Note: the PDK is modified. The flow below ran on IHP SG13G2 with a modified .lib file, in which the cells' delays, pin capacitances and power were randomly rescaled. The results are therefore not those of the original IHP SG13G2. The other PDK files (.lef, .gds, wire RC) are unchanged.

`src/rtl/deserializer_1to32_sync.sv`:
```
// ---------------------------------------------------------------------------
// deserializer_1to32_sync
//
// Purpose:
//   Receive-side partner of the 32-to-1 serializer. Gathers an MSB-first
//   serial stream into 32-bit words, hunts bit-by-bit for SYNC_WORD, then
//   emits FRAME_WORDS data words per frame before re-checking the sync word.
//   Up to MAX_MISS-1 consecutive bad sync words are tolerated (flywheel)
//   before lock is dropped and the hunt restarts.
//
// Ports:
//   clk          in   1   system clock, rising edge
//   reset        in   1   synchronous, active-high reset
//   data_in      in   1   serial data, MSB of each word first
//   in_valid     in   1   data_in carries a valid bit this cycle
//   data_out     out  32  last captured data word, held until next capture
//   data_valid   out  1   one-cycle pulse when data_out is updated
//   locked       out  1   high while in DATA or CHECK
//   sync_err     out  1   one-cycle pulse per sync-word mismatch in CHECK
//   frame_start  out  1   one-cycle pulse when a sync word is accepted
// ---------------------------------------------------------------------------
module deserializer_1to32_sync #(
   parameter logic [31:0] SYNC_WORD   = 32'hA5C3_0F1E,
   parameter int          FRAME_WORDS = 4,
   parameter int          MAX_MISS    = 2
) (
   input  logic        clk,
   input  logic        reset,
   input  logic        data_in,
   input  logic        in_valid,
   output logic [31:0] data_out,
   output logic        data_valid,
   output logic        locked,
   output logic        sync_err,
   output logic        frame_start
);

   localparam logic [7:0] LP_FRAME_WORDS = 8'(FRAME_WORDS);
   localparam logic [3:0] LP_MAX_MISS    = 4'(MAX_MISS);

   typedef enum logic [1:0] {
      ST_HUNT  = 2'd0,
      ST_DATA  = 2'd1,
      ST_CHECK = 2'd2
   } state_t;

   state_t      r_state;
   logic [31:0] r_sr;
   logic [4:0]  r_bit_cnt;
   logic [7:0]  r_word_cnt;
   logic [3:0]  r_miss_cnt;
   logic [31:0] r_data_out;
   logic        r_data_valid;
   logic        r_locked;
   logic        r_sync_err;
   logic        r_frame_start;

   // Shift register contents as they will be after this cycle's bit.
   logic [31:0] w_nxt;
   logic        w_sync_hit;
   logic        w_last_bit;

   assign w_nxt      = {r_sr[30:0], data_in};
   assign w_sync_hit = (w_nxt == SYNC_WORD);
   assign w_last_bit = (r_bit_cnt == 5'd31);

   always_ff @(posedge clk) begin
      if (reset) begin
         r_state       <= ST_HUNT;
         r_sr          <= '0;
         r_bit_cnt     <= '0;
         r_word_cnt    <= '0;
         r_miss_cnt    <= '0;
         r_data_out    <= '0;
         r_data_valid  <= 1'b0;
         r_locked      <= 1'b0;
         r_sync_err    <= 1'b0;
         r_frame_start <= 1'b0;
      end else begin
         // Pulses default low; only a valid bit can raise one.
         r_data_valid  <= 1'b0;
         r_sync_err    <= 1'b0;
         r_frame_start <= 1'b0;

         if (in_valid) begin
            r_sr <= w_nxt;

            case (r_state)
               ST_HUNT: begin
                  // Compare on every bit so any alignment offset is found.
                  if (w_sync_hit) begin
                     r_state       <= ST_DATA;
                     r_bit_cnt     <= '0;
                     r_word_cnt    <= '0;
                     r_miss_cnt    <= '0;
                     r_frame_start <= 1'b1;
                     r_locked      <= 1'b1;
                  end
               end

               ST_DATA: begin
                  if (w_last_bit) begin
                     r_data_out   <= w_nxt;
                     r_data_valid <= 1'b1;
                     r_bit_cnt    <= '0;
                     if (r_word_cnt + 8'd1 == LP_FRAME_WORDS) begin
                        r_word_cnt <= '0;
                        r_state    <= ST_CHECK;
                     end else begin
                        r_word_cnt <= r_word_cnt + 8'd1;
                     end
                  end else begin
                     r_bit_cnt <= r_bit_cnt + 5'd1;
                  end
               end

               ST_CHECK: begin
                  if (w_last_bit) begin
                     r_bit_cnt  <= '0;
                     r_word_cnt <= '0;
                     if (w_sync_hit) begin
                        r_miss_cnt    <= '0;
                        r_frame_start <= 1'b1;
                        r_state       <= ST_DATA;
                     end else begin
                        r_sync_err <= 1'b1;
                        if (r_miss_cnt + 4'd1 == LP_MAX_MISS) begin
                           r_state    <= ST_HUNT;
                           r_locked   <= 1'b0;
                           r_miss_cnt <= '0;
                        end else begin
                           // Flywheel: keep alignment and carry on with data.
                           r_miss_cnt <= r_miss_cnt + 4'd1;
                           r_state    <= ST_DATA;
                        end
                     end
                  end else begin
                     r_bit_cnt <= r_bit_cnt + 5'd1;
                  end
               end

               default: begin
                  r_state  <= ST_HUNT;
                  r_locked <= 1'b0;
               end
            endcase
         end
      end
   end

   assign data_out    = r_data_out;
   assign data_valid  = r_data_valid;
   assign locked      = r_locked;
   assign sync_err    = r_sync_err;
   assign frame_start = r_frame_start;

endmodule

```
`config.mk`:
```
export PLATFORM = ihp-sg13g2
export DESIGN_NAME = deserializer_1to32_sync
export DESIGN_NICKNAME = d
export VERILOG_FILES = /design/src/rtl/deserializer_1to32_sync.sv
export SDC_FILE = /design/constraint.sdc
export NUM_CORES = 1
export LEC_CHECK = 0
export BUFFER_PORTS_ARGS = -buffer_cell sg13g2_buf_4
export CORE_UTILIZATION = 53
export CTS_CLUSTER_SIZE = 4
export DETAILED_ROUTE_END_ITERATION = 10
export GPL_TIMING_DRIVEN = 0
export HOLD_SLACK_MARGIN = 0.02
export LIB_FILES = /design/modified/sg13g2_stdcell_typ_1p20V_25C.lib
export PLACE_DENSITY = 0.81
export SLEW_MARGIN = 20
export SYNTH_ARGS = -nofsm -noshare
export SYNTH_HDL_FRONTEND = slang
export SYNTH_SLANG_ARGS = --single-unit
export TNS_END_PERCENT = 50
```
`constraint.sdc`:
```
create_clock -name clk -period 1.1 [get_ports clk]
set_input_delay 0.11 -clock clk [delete_from_list [all_inputs] [get_ports clk]]
set_output_delay 0.11 -clock clk [all_outputs]
set_load 0.05 [all_outputs]
```
`ihp-sg13g2_excerpts/config.mk`:
```
# Excerpt of ihp-sg13g2/config.mk
# A value set with ?= is a default, which the design's own settings replace.
export DONT_USE_CELLS += \
sg13g2_lgcp_1 \
sg13g2_sighold \
sg13g2_slgcp_1 \
sg13g2_dfrbp_2
export CORE_MARGIN ?= 17.5
export PLACE_DENSITY ?= 0.65
export MIN_ROUTING_LAYER    ?= Metal2
export MAX_ROUTING_LAYER    ?= Metal5
```
`ihp-sg13g2_excerpts/tech.lef`:
```
# Excerpt of ihp-sg13g2/lef/sg13g2_tech.lef
LAYER Metal2
  TYPE ROUTING ;
  DIRECTION VERTICAL ;
  PITCH 0.48 ;
  WIDTH 0.20 ;
END Metal2
LAYER Metal3
  TYPE ROUTING ;
  DIRECTION HORIZONTAL ;
  PITCH 0.42 ;
  WIDTH 0.20 ;
END Metal3
LAYER Metal4
  TYPE ROUTING ;
  DIRECTION VERTICAL ;
  PITCH 0.48 ;
  WIDTH 0.20 ;
END Metal4
LAYER Metal5
  TYPE ROUTING ;
  DIRECTION HORIZONTAL ;
  PITCH 0.42 ;
  WIDTH 0.20 ;
END Metal5
# Excerpt of ihp-sg13g2/lef/sg13g2_stdcell.lef
SITE CoreSite
  CLASS CORE ;
  SIZE 0.48 BY 3.78 ;
END CoreSite
```
`ihp-sg13g2_excerpts/setRC.tcl`:
```
# Excerpt of ihp-sg13g2/setRC.tcl
# kohm/um and pF/um, for estimates until the routed wires are extracted.
set_layer_rc -layer Metal2 -resistance 2.53519E-03 -capacitance 1.69121E-04
set_layer_rc -layer Metal3 -resistance 1.54329E-03 -capacitance 1.82832E-04
set_layer_rc -layer Metal4 -resistance 6.31424E-04 -capacitance 1.66454E-04
set_layer_rc -layer Metal5 -resistance 6.84051E-04 -capacitance 8.57431E-05
set_wire_rc -signal -resistance 2.07259E-03 -capacitance 1.73072E-04
set_wire_rc -clock -resistance 2.48603E-03 -capacitance 1.44812E-04
```
`ihp-sg13g2_excerpts/modified/cells.lib`:
```
/* Modified .lib (not the original IHP SG13G2 values) */
/* An excerpt, not the whole library; the values are the modified ones that the flow read. It holds,
   for a selection of cell families, the type with the most instances after synthesis (run 1). Some
   cells of the worst setup path after layout (run 1) are included. Some of that path's arcs have
   their delay table, with only the index points near the path's slews and loads. Further tables are
   examples, with their first few index points only. Other cells, attributes and tables are omitted.
   */
/* /design/modified/sg13g2_stdcell_typ_1p20V_25C.lib (modified) */
library (sg13g2_stdcell_typ_1p20V_25C) {
  delay_model : table_lookup;
  capacitive_load_unit (1,pf);
  leakage_power_unit : "1pW";
  time_unit : "1ns";
  voltage_unit : "1V";
  nom_voltage : 1.2;
  power_lut_template (POWER_7x7ds1) {
    variable_1 : input_transition_time;
    variable_2 : total_output_net_capacitance;
  }
  lu_table_template (TIMING_DELAY_7x7ds1) {
    variable_1 : input_net_transition;
    variable_2 : total_output_net_capacitance;
  }
  power_lut_template (passive_POWER_7x1ds1) {
    variable_1 : input_transition_time;
  }
  cell (sg13g2_a21oi_1) {
    area : 9.072;
    cell_leakage_power : 172.86;
    pin (Y) {
      direction : "output";
      function : "!((A1*A2)+B1)";
      timing () {
        related_pin : "A1";
        timing_sense : negative_unate;
        timing_type : combinational;
        cell_rise (TIMING_DELAY_7x7ds1) {
          index_1 ("0.0186, 0.0966, 0.174");
          index_2 ("0.001, 0.0234, 0.039");
          values ( \
            "0.0478484, 0.182277, 0.274111", \
            "0.0741008, 0.215385, 0.307651", \
            "0.0884713, 0.243221, 0.336661" \
          );
        }
      }
      internal_power () {
        related_pin : "B1";
        rise_power (POWER_7x7ds1) {
          index_1 ("0.0186, 0.0966, 0.174");
          index_2 ("0.001, 0.0234");
          values ( \
            "0.00231502, 0.00277691", \
            "0.00225366, 0.00252001", \
            "0.00241263, 0.00244099" \
          );
        }
      }
    }
    pin (A1) {
      direction : "input";
      capacitance : 0.00313448;
    }
    pin (A2) {
      direction : "input";
      capacitance : 0.00317147;
    }
    pin (B1) {
      direction : "input";
      capacitance : 0.00299342;
    }
  }
  cell (sg13g2_and2_1) {
    area : 9.072;
    cell_leakage_power : 151.371;
    pin (X) {
      direction : "output";
      function : "(A*B)";
    }
    pin (A) {
      direction : "input";
      capacitance : 0.00312735;
    }
    pin (B) {
      direction : "input";
      capacitance : 0.00311943;
    }
  }
  cell (sg13g2_and2_2) {
    area : 10.8864;
    pin (X) {
      direction : "output";
      function : "(A*B)";
      timing () {
        related_pin : "B";
        timing_sense : positive_unate;
        timing_type : combinational;
        cell_rise (TIMING_DELAY_7x7ds1) {
          index_1 ("0.0186, 0.0966");
          index_2 ("0.001, 0.0468");
          values ( \
            "0.070833, 0.134659", \
            "0.0983885, 0.162793" \
          );
        }
      }
    }
    pin (A) {
      direction : "input";
      capacitance : 0.00312253;
    }
    pin (B) {
      direction : "input";
      capacitance : 0.00314046;
    }
  }
  cell (sg13g2_buf_1) {
    area : 7.2576;
    cell_leakage_power : 126.865;
    pin (X) {
      direction : "output";
      function : "A";
      timing () {
        related_pin : "A";
        timing_sense : positive_unate;
        timing_type : combinational;
        cell_rise (TIMING_DELAY_7x7ds1) {
          index_1 ("0.0186, 0.0966");
          index_2 ("0.001, 0.0234");
          values ( \
            "0.0377727, 0.0876394", \
            "0.0630605, 0.113413" \
          );
        }
      }
    }
    pin (A) {
      direction : "input";
      capacitance : 0.00194652;
    }
  }
  cell (sg13g2_dfrbpq_1) {
    area : 48.9888;
    cell_leakage_power : 541.147;
    pin (Q) {
      direction : "output";
      function : "IQ";
      timing () {
        related_pin : "CLK";
        timing_sense : non_unate;
        timing_type : rising_edge;
        cell_fall (TIMING_DELAY_7x7ds1) {
          index_1 ("0.0186, 0.0966, 0.174");
          index_2 ("0.001, 0.0234, 0.039");
          values ( \
            "0.158914, 0.215392, 0.251043", \
            "0.197651, 0.254259, 0.290051", \
            "0.223692, 0.28027, 0.316024" \
          );
        }
      }
    }
    pin (CLK) {
      direction : "input";
      capacitance : 0.00290816;
      internal_power () {
        rise_power (passive_POWER_7x1ds1) {
          index_1 ("0.0186, 0.0966");
          values ( \
            "0.0111573, 0.0107671" \
          );
        }
      }
    }
    pin (D) {
      direction : "input";
      capacitance : 0.0014906;
    }
    pin (RESET_B) {
      direction : "input";
      capacitance : 0.00534099;
    }
    ff (IQ,IQN) {
      clear : "RESET_B'";
      clocked_on : "CLK";
      next_state : "D";
    }
  }
  cell (sg13g2_inv_1) {
    area : 5.4432;
    cell_leakage_power : 63.0032;
    pin (Y) {
      direction : "output";
      function : "!(A)";
      timing () {
        related_pin : "A";
        timing_sense : negative_unate;
        timing_type : combinational;
        cell_rise (TIMING_DELAY_7x7ds1) {
          index_1 ("0.0186, 0.0966, 0.174");
          index_2 ("0.001, 0.0234, 0.039");
          values ( \
            "0.0178913, 0.0738603, 0.111479", \
            "0.0346551, 0.11082, 0.149938", \
            "0.0430296, 0.140096, 0.183776" \
          );
        }
      }
    }
    pin (A) {
      direction : "input";
      capacitance : 0.00306817;
    }
  }
  cell (sg13g2_nand2_1) {
    area : 7.2576;
    cell_leakage_power : 102.369;
    pin (Y) {
      direction : "output";
      function : "!(A*B)";
      internal_power () {
        related_pin : "B";
        rise_power (POWER_7x7ds1) {
          index_1 ("0.0186, 0.0966");
          index_2 ("0.001, 0.0234, 0.039");
          values ( \
            "0.00140025, 0.00150616, 0.00148844", \
            "0.00129074, 0.00140844, 0.00141217" \
          );
        }
      }
    }
    pin (A) {
      direction : "input";
      capacitance : 0.00314566;
    }
    pin (B) {
      direction : "input";
      capacitance : 0.00324615;
    }
  }
  cell (sg13g2_nand4_1) {
    area : 10.8864;
    pin (Y) {
      direction : "output";
      function : "!(A*B*C*D)";
      timing () {
        related_pin : "D";
        timing_sense : negative_unate;
        timing_type : combinational;
        cell_fall (TIMING_DELAY_7x7ds1) {
          index_1 ("0.0186, 0.0966");
          index_2 ("0.001, 0.0234");
          values ( \
            "0.0920815, 0.289588", \
            "0.120761, 0.321883" \
          );
        }
      }
    }
    pin (A) {
      direction : "input";
      capacitance : 0.00312942;
    }
    pin (B) {
      direction : "input";
      capacitance : 0.00328127;
    }
    pin (C) {
      direction : "input";
      capacitance : 0.00330169;
    }
    pin (D) {
      direction : "input";
      capacitance : 0.00326928;
    }
  }
  cell (sg13g2_nor2_1) {
    area : 7.2576;
    cell_leakage_power : 117.751;
    pin (Y) {
      direction : "output";
      function : "!(A+B)";
    }
    pin (A) {
      direction : "input";
      capacitance : 0.00377044;
    }
    pin (B) {
      direction : "input";
      capacitance : 0.00361963;
    }
  }
  cell (sg13g2_nor4_2) {
    area : 21.7728;
    pin (Y) {
      direction : "output";
      function : "!(A+B+C+D)";
      timing () {
        related_pin : "B";
        timing_sense : negative_unate;
        timing_type : combinational;
        cell_rise (TIMING_DELAY_7x7ds1) {
          index_1 ("0.174, 0.3294");
          index_2 ("0.001, 0.0468");
          values ( \
            "0.15125, 0.437725", \
            "0.174456, 0.478795" \
          );
        }
      }
    }
    pin (A) {
      direction : "input";
      capacitance : 0.00714101;
    }
    pin (B) {
      direction : "input";
      capacitance : 0.00708928;
    }
    pin (C) {
      direction : "input";
      capacitance : 0.00703335;
    }
    pin (D) {
      direction : "input";
      capacitance : 0.00686212;
    }
  }
  cell (sg13g2_o21ai_1) {
    area : 9.072;
    cell_leakage_power : 158.3;
    pin (Y) {
      direction : "output";
      function : "!((A1+A2)*B1)";
      timing () {
        related_pin : "A1";
        timing_sense : negative_unate;
        timing_type : combinational;
        cell_fall (TIMING_DELAY_7x7ds1) {
          index_1 ("0.0186, 0.0966");
          index_2 ("0.001, 0.0234");
          values ( \
            "0.0528307, 0.161178", \
            "0.0834619, 0.201273" \
          );
        }
      }
    }
    pin (A1) {
      direction : "input";
      capacitance : 0.0034727;
    }
    pin (A2) {
      direction : "input";
      capacitance : 0.00344082;
    }
    pin (B1) {
      direction : "input";
      capacitance : 0.00330592;
    }
  }
  cell (sg13g2_or4_1) {
    area : 14.5152;
    cell_leakage_power : 100.528;
    pin (X) {
      direction : "output";
      function : "(A+B+C+D)";
      timing () {
        related_pin : "A";
        timing_sense : positive_unate;
        timing_type : combinational;
        cell_rise (TIMING_DELAY_7x7ds1) {
          index_1 ("0.0186, 0.0966");
          index_2 ("0.001, 0.0234");
          values ( \
            "0.074305, 0.15091", \
            "0.121693, 0.19813" \
          );
        }
      }
    }
    pin (A) {
      direction : "input";
      capacitance : 0.00243258;
    }
    pin (B) {
      direction : "input";
      capacitance : 0.00234732;
    }
    pin (C) {
      direction : "input";
      capacitance : 0.00231653;
    }
    pin (D) {
      direction : "input";
      capacitance : 0.00223935;
    }
  }
  cell (sg13g2_tiehi) {
    area : 7.2576;
    cell_leakage_power : 67.3567;
    pin (L_HI) {
      direction : "output";
      function : "1";
    }
  }
  cell (sg13g2_xnor2_1) {
    area : 14.5152;
    cell_leakage_power : 286.307;
    pin (Y) {
      direction : "output";
      function : "!(A^B)";
      timing () {
        related_pin : "A";
        timing_sense : non_unate;
        timing_type : combinational;
        cell_rise (TIMING_DELAY_7x7ds1) {
          index_1 ("0.0186, 0.0966");
          index_2 ("0.001, 0.0234");
          values ( \
            "0.0669072, 0.22929", \
            "0.100783, 0.268857" \
          );
        }
      }
    }
    pin (A) {
      direction : "input";
      capacitance : 0.00477852;
    }
    pin (B) {
      direction : "input";
      capacitance : 0.00432506;
    }
  }
}
```
# results with the modified .lib
---- The excerpt's cells in the synthesized netlist (run 1) ----
cells by type
  cell type         number  area (um^2)
  nand2_1           105     762.0
  dfrbpq_1          86      4213.0
  a21oi_1           79      716.7
  buf_1             24      174.2
  nor2_1            24      174.2
  o21ai_1           16      145.2
  nand4_1           10      108.9
  inv_1             10      54.4
  and2_1            9       81.6
  or4_1             2       29.0
  nor4_2            1       21.8
  xnor2_1           1       14.5
  tiehi             1       7.3
  other types (17)  92      997.7
  all cells         460     7500.5

---- Cell delays on the worst setup path of the routed design (run 1) ----
With extracted wires. A load is pins plus wire; the timer also models wire resistance, so a delay can differ from the table's value at that load.
launch
  path kind ............................... register to register
  clock arrival at the launching flip-flop .. 0.2338 ns
arcs
  cell type  pins      edges         wire delay to the input (ns)  input slew (ns)  fanout  load (pF)  arc delay (ns)  arrival at the output (ns)
  dfrbpq_1   CLK -> Q  rise -> fall  0.0000                        0.0255           4       0.0241     0.2202          0.4541
  nor2_1     B -> Y    fall -> rise  0.0002                        0.0821           1       0.0066     0.0913          0.5456
  nand4_1    D -> Y    rise -> fall  0.0001                        0.0814           1       0.0182     0.2690          0.8147
  nor4_2     B -> Y    fall -> rise  0.0004                        0.2525           1       0.0027     0.1742          0.9893
  buf_2      A -> X    rise -> rise  0.0000                        0.1058           2       0.0167     0.0917          1.0810
  buf_8      A -> X    rise -> rise  0.0005                        0.0356           3       0.0310     0.0574          1.1389
  buf_16     A -> X    rise -> rise  0.0008                        0.0218           4       0.0197     0.0465          1.1862
  buf_1      A -> X    rise -> rise  0.0004                        0.0144           1       0.0124     0.0616          1.2483
  buf_8      A -> X    rise -> rise  0.0002                        0.0444           3       0.0169     0.0566          1.3052
  nand2b_1   A_N -> Y  rise -> rise  0.0003                        0.0174           1       0.0041     0.0674          1.3729
  and2_2     B -> X    rise -> rise  0.0000                        0.0645           2       0.0159     0.1078          1.4808
  o21ai_1    A1 -> Y   rise -> fall  0.0002                        0.0424           1       0.0044     0.0793          1.5602
end of the path
  data arrival time ....................... 1.5603 ns
  data required time ...................... 1.2078 ns
  path slack .............................. -0.3525 ns

# results with the modified .lib
==> results of run 1 <==
[logic make-up after synthesis]
family	after synthesis	synth area share
buffers and inverters	42	0.0506
AOI/OAI and AO/OA	106	0.133
and+or+nand+nor	224	0.252
DFF	86	0.562
xor gates and xnor gates	1	0.00194
other	1	0.000968
[through the flow]
step                      cells  hold slack (ps)  utilization  TNS, ps  power, W
final                       679             55.2        0.760    -7180   0.00660
after global routing        679             37.2        0.760   -10640   0.00678
after CTS                   662             49.0        0.713    -5220   0.00659
after detailed placement    611              295        0.639   -17360   0.00449
after global placement      583              285        0.625    -9260   0.00447
after floorplan             545              222            -     -377   0.00444
[power groups by stage]
stage / clock (W) / sequential [W] / combinational (W)
floorplan: 0 / 0.00433 / 0.000112
global placement: 0 / 0.00433 / 0.000143
detailed placement: 0 / 0.00433 / 0.000162
CTS: 0.00213 / 0.00429 / 0.000165
global route: 0.00228 / 0.00429 / 0.000208
finish: 0.00212 / 0.00430 / 0.000189
[layer usage]
| layer | global-route usage | vias to the layer above | wire (microns) |
|---|---|---|---|
| Metal1 | - | 1950 | - |
| Metal2 | 0.232 | 1858 | 8900 |
| Metal3 | 0.126 | 223 | 6420 |
| Metal4 | 0.00560 | 7 | 1290 |
| Metal5 | 0 | - | 21 |
[area by class of cell]
class | count | area [sq um] | area share
flip-flops and latches | 86 | 4240 | 0.402
multi-input cells | 331 | 3220 | 0.304
repair buffers | 103 | 1470 | 0.139
tie cells | 86 | 624 | 0.0591
plain buffers | 32 | 483 | 0.0457
clock buffers | 21 | 421 | 0.0398
inverters | 10 | 58.1 | 0.00550
clock inverters | 10 | 54.4 | 0.00515
[registers in the layout (all words and copies together), names as in the netlist]
name / flops
data_valid: 1
r_miss_cnt: 4
r_bit_cnt: 5
frame_start: 1
data_out: 32
locked: 1
r_word_cnt: 8
sync_err: 1
r_sr: 31
r_state: 2
[how the worst max path moves through the flow]
stage                      start            end  slack, ps  depth (start not counted)
CTS                     r_sr[23]  r_word_cnt[2]       -300                         10
floorplan           r_bit_cnt[0]  r_miss_cnt[3]        -60                          7
finish                  r_sr[20]  r_miss_cnt[3]       -350                         11
global route            r_sr[20]  r_miss_cnt[1]       -440                         11
detailed placement      r_sr[16]  r_miss_cnt[2]       -450                          7
global placement        r_sr[16]  r_word_cnt[7]       -300                          8
[repair_timing]
action	4_1_cts	5_1_grt
setup endpoints to repair	55	50
pin swaps	29	31
gates resized for setup	65	84
hold endpoints to repair	0	0
setup buffers	20	18
hold buffers	0	0
[cells in the mapped netlist, types with 2 or more instances]
| cell | instances |
|---|---|
| nand3_1 | 9 |
| buf_8 | 5 |
| buf_2 | 2 |
| or4_1 | 2 |
| a21oi_1 | 79 |
| and2_1 | 9 |
| buf_1 | 24 |
| nand3b_1 | 3 |
| nor2_1 | 24 |
| or2_1 | 2 |
| nor2b_1 | 7 |
| and3_1 | 5 |
| a221oi_1 | 3 |
| a21o_1 | 3 |
| nand4_1 | 10 |
| nand2b_1 | 37 |
| o21ai_1 | 16 |
| inv_1 | 10 |
| dfrbpq_1 | 86 |
| nand2_1 | 105 |
| a22oi_1 | 5 |
| nor3_1 | 4 |
| nor4_1 | 3 |
[worst register-to-register path: stages, from the launching register on]
cell	delay, ps
dfrbpq_1	220
nor2_1	90
nand4_1	270
nor4_2	170
buf_2	90
buf_8	60
buf_16	50
buf_1	60
buf_8	60
nand2b_1	70
and2_2	110
o21ai_1	80
==> flow_metrics.tcl, run 1 <==
set metrics [dict create \
    power_per_cell_area_nw_per_um2 625 \
    detailedPlace.worstSlack_ps -449 \
    antenna_found_initial 0 \
    cpMostUsedCell "buf_8" \
    cts_inserted_buffers 17 \
    ctsLongestPathBuffers 2 \
    worst_r2r_path_depth 11 \
    area_growth_pct 40.8 \
    hold_path_depth 3 \
    place.detailed.hpwl_mm 10.3 \
    first_iter_violations 347 \
    tritoncts_clock_tree "built" \
    violations "fanout limit, setup timing" \
    critPathSlowestCell "nand4_1" \
    netlist.area_leader.share 0.562 \
    period_share 1.32 \
    final_antenna_net_count 0 \
    die_y_microns 154 \
    cp_data_arrival_time_ps 1560 \
    synth_area_leaders "dfrbpq_1, nand2_1, a21oi_1" \
    antenna-diode-count 0 \
    ir_worst_vdd_v 0.0129 \
    netlist.top_cell.by_area "dfrbpq_1" \
    clock_tree.root_cell "buf_4" \
    critPathLaunchType "flip-flop" \
    clock_tree.htree_level_count 4 \
    hold-path-endpoint "r_sr[0]" \
    design.die.area_sq_um 23700 \
    worstSetupPathType "flip-flop to flip-flop" \
    nFillCells 552 \
    power.share.sequential 0.651 \
    setup-violations-final 48 \
    totalWireLength_mm 16.6 \
    worst_path_largest_cell_delay_ps 270 \
    grt_overflow 0 \
    p_sw_frac 0.148 \
    slew-limit-headroom 0.899 \
    gpl.final_weighted_congestion 0.480 \
    power.clock.fraction 0.321 \
    mappedNetlistArea_sq_um 7500 \
    net_switching_component_of_the_power_w 0.000977 \
    worstSkewPairLatency_ps 240 \
    regToRegEndpoint "r_miss_cnt[3]" \
    final.setup.worst_slack_ps -352 \
    postSynthRegisterBits 86 \
    post_route_cells_drive_above_1_share 0.267 \
    drc 0 \
    crit_family "simple AND/OR/NAND/NOR gates" \
    detailed_place.area_sq_um 8880 \
    syn-instance-count 460 \
    die_width_microns 154 \
    dr_total_vias 4038 \
    reg_to_reg_startpoint "r_sr[20]" \
    post_synth_num_cell_types 30 \
    worst_slew_pin_slew_ps 253 \
    floorplan.tapcells 0 \
    max_cap_viol_count 0 \
    grt_max_degree 17 \
    finish.instance_area_sq_um 10600 \
    grt_pass1_vias 3826 \
    cellInternalPower_w 0.00562 \
    final_max_slew_viol_count 0 \
    worst-path-max-fanout 4 \
    drtPass1Iterations 5 \
    r2r_setup_slack_ps -350 \
    design.core.area_sq_um 13900 \
    nets 671 \
    cp_num_buf_inv 5 \
    drv_fanout 1 \
    total_leakage_power_nw 345 \
    num_clock_sinks 86 \
    hold_path.startpoint "data_in" \
    grt_use_total 0.0877 \
    layout.cells.most_common_list "tiehi, nand2_1, dfrbpq_1" \
    final_common_cell "tiehi" \
    io_pins 40 \
    synth_ff_type "dfrbpq_1" \
    grt_first_pass_wirelength_mm 23.9 \
    path_cells "nor2_1 > nand4_1 > nor4_2 > buf_2 > buf_8 > buf_16 > buf_1 > buf_8 > nand2b_1 > and2_2 > o21ai_1" \
    fmax_mhz 688 \
    grt_setup_unrepaired "yes" \
    clk_pin_slew_ps 30 \
    vias_per_cell 5.95 \
    finClkSkew_ps 3.01 \
    synth_sequential_area_ratio 0.562 \
    timing.final.crit_period_ps 1450 \
    drt-wirelength-per-cell_microns 24.5 \
    status "complete, but fails checks" \
    core.rowCount 31 \
    timing.critical_path.to_type "flip-flop" \
    comb_power_share 0.029 \
    worstHoldPathType "input port to flip-flop" \
    synthesis.area_per_instance_sq_um 16.3 \
    timing_hold_violations_final 0 \
    yosysWarningCount 1 \
    starting_density_of_the_core 0.540 \
    crit_required_ps 1210 \
    numPortBuffers 38 \
]
(Power assumes the default switching activity.)
==> run 2: changes to the inputs <==
--- a/config.mk
+++ b/config.mk
@@ -9,10 +9,12 @@
 export CORE_UTILIZATION = 53
 export CTS_CLUSTER_SIZE = 4
 export DETAILED_ROUTE_END_ITERATION = 10
+export GPL_ROUTABILITY_DRIVEN = 0
 export GPL_TIMING_DRIVEN = 0
 export HOLD_SLACK_MARGIN = 0.02
 export LIB_FILES = /design/modified/sg13g2_stdcell_typ_1p20V_25C.lib
 export PLACE_DENSITY = 0.81
+export RECOVER_POWER = 50
 export SLEW_MARGIN = 20
 export SYNTH_ARGS = -nofsm -noshare
 export SYNTH_HDL_FRONTEND = slang
# results with the modified .lib
==> run 2 against run 1 <==
Compared with the run above:
- the run still ends with fanout limit, setup timing unresolved
- largest power group unchanged
- sequential power about the same
- clock skew barely moved
- core utilization down 1.7 points
- critical endpoint unchanged
- power is essentially flat
==> flow_metrics.tcl, run 2 (same netlist as run 1, synthesis figures left out) <==
set metrics [dict create \
    net_switching_component_of_the_power_w 0.000973 \
    count_of_non_filler_cells_in_the_finished_layout 679 \
    die_y_microns 154 \
    worstSkewPairLatency_ps 230 \
    grt_use_total 0.0877 \
    worstHoldPathType "input port to flip-flop" \
    drt-wirelength-per-cell_microns 24.5 \
    ir_worst_vdd_v 0.0139 \
    tritoncts_clock_tree "built" \
    starting_density_of_the_core 0.540 \
    slew-limit-headroom 0.900 \
    largest_reg_flops 32 \
    nets 671 \
    gr-usage-metal4 0.00560 \
    reg_to_reg_startpoint "r_sr[20]" \
    worst_slew_pin_slew_ps 250 \
    fmax_mhz 689 \
    design.core.area_sq_um 13900 \
    timing.final.crit_period_ps 1450 \
    final_common_cell "buf_1" \
    worstSetupPathType "flip-flop to flip-flop" \
    design.die.area_sq_um 23700 \
    hold_path.startpoint "data_in" \
    cellInternalPower_w 0.00562 \
    final_max_slew_viol_count 0 \
    busiest_layer "Metal2" \
    timing_hold_violations_final 0 \
    status "complete, but fails checks" \
    setup-violations-final 46 \
    clock_tree.htree_level_count 4 \
    detailedPlace.worstSlack_ps -449 \
    drv_fanout 1 \
    cp_data_arrival_time_ps 1560 \
    critPathLaunchType "flip-flop" \
    cp-startpoint "r_sr[20]" \
    drc 0 \
    power.share.sequential 0.651 \
    dp_cells 611 \
    drtPass1Iterations 5 \
    comb_power_share 0.029 \
    detailed_place.area_sq_um 8880 \
    timing.critical_path.to_type "flip-flop" \
    place.detailed.hpwl_mm 10.3 \
    crit_required_ps 1210 \
    total_power_w 0.00660 \
    clk_pin_slew_ps 30 \
    numPortBuffers 38 \
    io_pins 40 \
    ctsLongestPathBuffers 2 \
    first_iter_violations 359 \
    max_cap_viol_count 0 \
    metal2_usage 0.232 \
    cts_inserted_buffers 17 \
    p_sw_frac 0.147 \
    core.rowCount 31 \
    post_route_cells_drive_above_1_share 0.219 \
    die_width_microns 154 \
    r2r_setup_slack_ps -350 \
    crit_family "simple AND/OR/NAND/NOR gates" \
    grt_pass1_vias 3826 \
    grt_setup_unrepaired "yes" \
    layout.cells.most_common_list "buf_1, tiehi, nand2_1" \
    vias_per_cell 5.94 \
    finClkSkew_ps 2.65 \
    power.clock.fraction 0.320 \
    path_cells "nor2_1 > nand4_1 > nor4_2 > buf_2 > buf_8 > buf_16 > buf_1 > buf_8 > nand2b_1 > and2_2 > o21ai_1" \
    finish.instance_area_sq_um 10300 \
    violations "fanout limit, setup timing" \
    antenna-diode-count 0 \
    period_share 1.32 \
    whs_ps 58.7 \
    global_route.usage.metal3 0.126 \
    totalWireLength_mm 16.6 \
    worst_path_largest_cell_delay_ps 270 \
    grt_first_pass_wirelength_mm 23.9 \
    worst-path-max-fanout 4 \
    dr_total_vias 4035 \
    clock_tree.root_cell "buf_4" \
    cpMostUsedCell "buf_8" \
    grt_max_degree 17 \
    final_antenna_net_count 0 \
    cp_num_buf_inv 5 \
    critPathSlowestCell "nand4_1" \
    floorplan.tapcells 0 \
    final.setup.worst_slack_ps -352 \
    num_clock_sinks 86 \
    antenna_found_initial 0 \
    power_per_cell_area_nw_per_um2 639 \
    total_leakage_power_nw 351 \
    grt_overflow 0 \
    area_growth_pct 37.7 \
]
run 2: changes by cell type in the layout (fill, tap and decap cells not counted):
cell,delta
buf_1,+32
buf_4,-32
run 2: worst paths after layout:
path | end | depth (start not counted)
worst max-delay path | r_miss_cnt[3] | 11
worst max register to register | r_miss_cnt[3] | 11
worst min register to register | data_out[12] | 2
worst min-delay path | r_sr[0] | 3
run 2: repair_timing:
action                     CTS  global route
hold buffers                 0             0
resized for setup           65            84
setup buffers               20            18
pin swaps                   29            31
setup endpoints to repair   55            50
run 2: final cells by class:
class                   count  area (sq um)
repair buffers            103          1230
fillers                   578          3560
plain buffers              32           483
clock buffers              21           421
clock inverters            10          54.4
tie cells                  86           624
inverters                  10          58.1
flip-flops and latches     86          4240
multi-input cells         331          3220
run 2: per-layer routing:
metal / vias up / wire [microns]
Metal1: 1958 / -
Metal4: 5 / 1180
Metal5: - / 39
Metal3: 201 / 6380
Metal2: 1871 / 9020
run 2: metrics by stage:
step                utilization  TNS (ps)
finish                    0.744     -7120
global route              0.744    -10630
CTS                       0.713     -5220
detailed placement        0.639    -17360
global placement          0.625     -9260
floorplan                     -      -377
run 2: worst register-to-register path, stage delays in order (launching register included):
cell and delay [ps]:
dfrbpq_1 220, nor2_1 90, nand4_1 270, nor4_2 170, buf_2 90, buf_8 60, buf_16 50, buf_1 60
buf_8 60, nand2b_1 70, and2_2 110, o21ai_1 80
run 2: power groups by stage:
stage / registers (W) / logic (W) / clock network [W]
2_1_floorplan: 0.00433 / 0.000112 / 0
3_3_place_gp: 0.00433 / 0.000143 / 0
3_5_place_dp: 0.00433 / 0.000162 / 0
4_1_cts: 0.00429 / 0.000165 / 0.00213
5_1_grt: 0.00429 / 0.000208 / 0.00228
6_report: 0.00430 / 0.000189 / 0.00211
==> run 3: changes to the inputs <==
--- a/config.mk
+++ b/config.mk
@@ -7,6 +7,7 @@
 export LEC_CHECK = 0
 export BUFFER_PORTS_ARGS = -buffer_cell sg13g2_buf_4
 export CORE_UTILIZATION = 53
+export CTS_BUF_LIST = sg13g2_buf_16
 export CTS_CLUSTER_SIZE = 4
 export DETAILED_ROUTE_END_ITERATION = 10
 export GPL_ROUTABILITY_DRIVEN = 0
# results with the modified .lib
==> run 3 against run 2 <==
Compared with the run above:
- the run still ends with fanout limit, setup timing unresolved
- final cell count is 1.3% higher
- sequential power about the same
- register-to-register slack improved by 20 ps
- routed wire length down 1.3%
- clock power is 66% higher
- critical path depth did not move
- worst hold slack better by 95 ps
- core utilization grew 1.6 points
- clock skew increased by 7.1 ps
- largest power group unchanged
- highest routed layer unchanged
==> flow_metrics.tcl, run 3 (same netlist as run 1, synthesis figures left out) <==
set metrics [dict create \
    crit_required_ps 1110 \
    grt_use_total 0.0917 \
    final_max_slew_viol_count 0 \
    cpMostUsedCell "buf_8" \
    antenna-diode-count 0 \
    status "complete, but fails checks" \
    io_pins 40 \
    ctsLongestPathBuffers 2 \
    nets 680 \
    path_cells "nor2b_2 > nand4_1 > nor4_2 > buf_2 > buf_8 > buf_16 > buf_1 > buf_8 > a21o_1 > nand3_1 > a21oi_1" \
    fin_tns_setup_ps -6170 \
    timing_hold_violations_final 0 \
    finClkSkew_ps 9.72 \
    ir_worst_vdd_v 0.00944 \
    clock_tree.htree_level_count 4 \
    grt_max_degree 17 \
    final.setup.worst_slack_ps -331 \
    worst-path-max-fanout 7 \
    grt_pass1_vias 3853 \
    final_antenna_net_count 0 \
    total_leakage_power_nw 346 \
    num_clock_sinks 86 \
    post_route_cells_drive_above_1_share 0.208 \
    largest_reg_flops 32 \
    slew-limit-headroom 0.896 \
    violations "fanout limit, setup timing" \
    dr_total_vias 4020 \
    design.core.area_sq_um 13900 \
    worstSkewPairLatency_ps 150 \
    antenna_found_initial 0 \
    final_common_cell "buf_1" \
    critPathLaunchType "flip-flop" \
    timing.critical_path.to_type "flip-flop" \
    worst_path_largest_cell_delay_ps 240 \
    die_y_microns 154 \
    totalWireLength_mm 16.4 \
    core.rowCount 31 \
    total_power_w 0.00800 \
    period_share 1.30 \
    die_width_microns 154 \
    reg_to_reg_startpoint "r_sr[15]" \
    worstSetupPathType "flip-flop to flip-flop" \
    timing.final.crit_period_ps 1430 \
    max_cap_viol_count 0 \
    layout.core_utilization 0.760 \
    fmax_mhz 699 \
    critPathSlowestCell "nand4_1" \
    grt_setup_unrepaired "yes" \
    grt_first_pass_wirelength_mm 25.1 \
    finish.instance_area_sq_um 10600 \
    first_iter_violations 303 \
    drc 0 \
    cts_inserted_buffers 17 \
    clk_pin_slew_ps 20 \
    vias_per_cell 5.84 \
    power_per_cell_area_nw_per_um2 758 \
    setup-violations-final 44 \
    design.die.area_sq_um 23700 \
    numPortBuffers 38 \
    worstHoldPathType "input port to flip-flop" \
    whs_ps 153 \
    area_growth_pct 40.7 \
    worst_slew_pin_slew_ps 261 \
    tritoncts_clock_tree "built" \
    hold_path.startpoint "data_in" \
    cp_data_arrival_time_ps 1440 \
    detailed_place.area_sq_um 8880 \
    floorplan.tapcells 0 \
    grt_overflow 0 \
    drtPass1Iterations 5 \
    place.detailed.hpwl_mm 10.3 \
    clock_tree.root_cell "buf_16" \
    drv_fanout 1 \
    starting_density_of_the_core 0.540 \
    cp-startpoint "r_sr[15]" \
    ctsHoldBuffers 0 \
    drt-wirelength-per-cell_microns 23.8 \
    layout.cells.most_common_list "buf_1, tiehi, nand2_1" \
]
-- run 3: final cells by class --
cell class	count	area (sq um)
Inverter	10	56.2
Clock buffer	17	771
Multi-Input combinational cell	331	3200
Fill cell	550	3340
Buffer	31	410
Timing Repair Buffer	113	1170
Sequential cell	86	4250
Clock inverter	14	76.2
Tie cell	86	624
-- run 3: worst paths after layout --
| check | to | slack, ps | cells past startpoint |
|---|---|---|---|
| max | r_state[0] | -330 | 11 |
| min | r_sr[0] | 150 | 3 |
| max reg2reg | r_state[0] | -330 | 11 |
| min reg2reg | data_out[13] | 310 | 2 |
-- run 3: stage by stage --
stage               cells  worst slack [ps]
finish                688              -331
global route          688              -399
CTS                   671              -289
detailed placement    611              -449
global placement      583              -298
floorplan             545             -58.5
-- run 3: what timing repair did --
action / CTS / global route
gates resized for setup: 82 / 51
setup endpoints to repair: 55 / 54
setup buffers: 30 / 18
pin swaps: 34 / 37
-- run 3: layer usage --
layer / wire length [microns] / part of all wire / global-route usage
Metal5: 24 / 0.0015 / 0
Metal3: 6400 / 0.39 / 0.126
Metal2: 8890 / 0.54 / 0.253
Metal4: 1090 / 0.066 / 0.00406
-- run 3: worst max-delay path, delay by kind of cell (launching register included) --
kind            cells  cell delay [ps]
compound gates      2              150
buf+inv             5              310
flops               1              200
simple gates        4              630
-- run 3: report_power, final --
group	switching, W	internal [W]
Combinational	0.000133	0.0000534
Sequential	0.00000361	0.00430
Clock	0.000992	0.00252
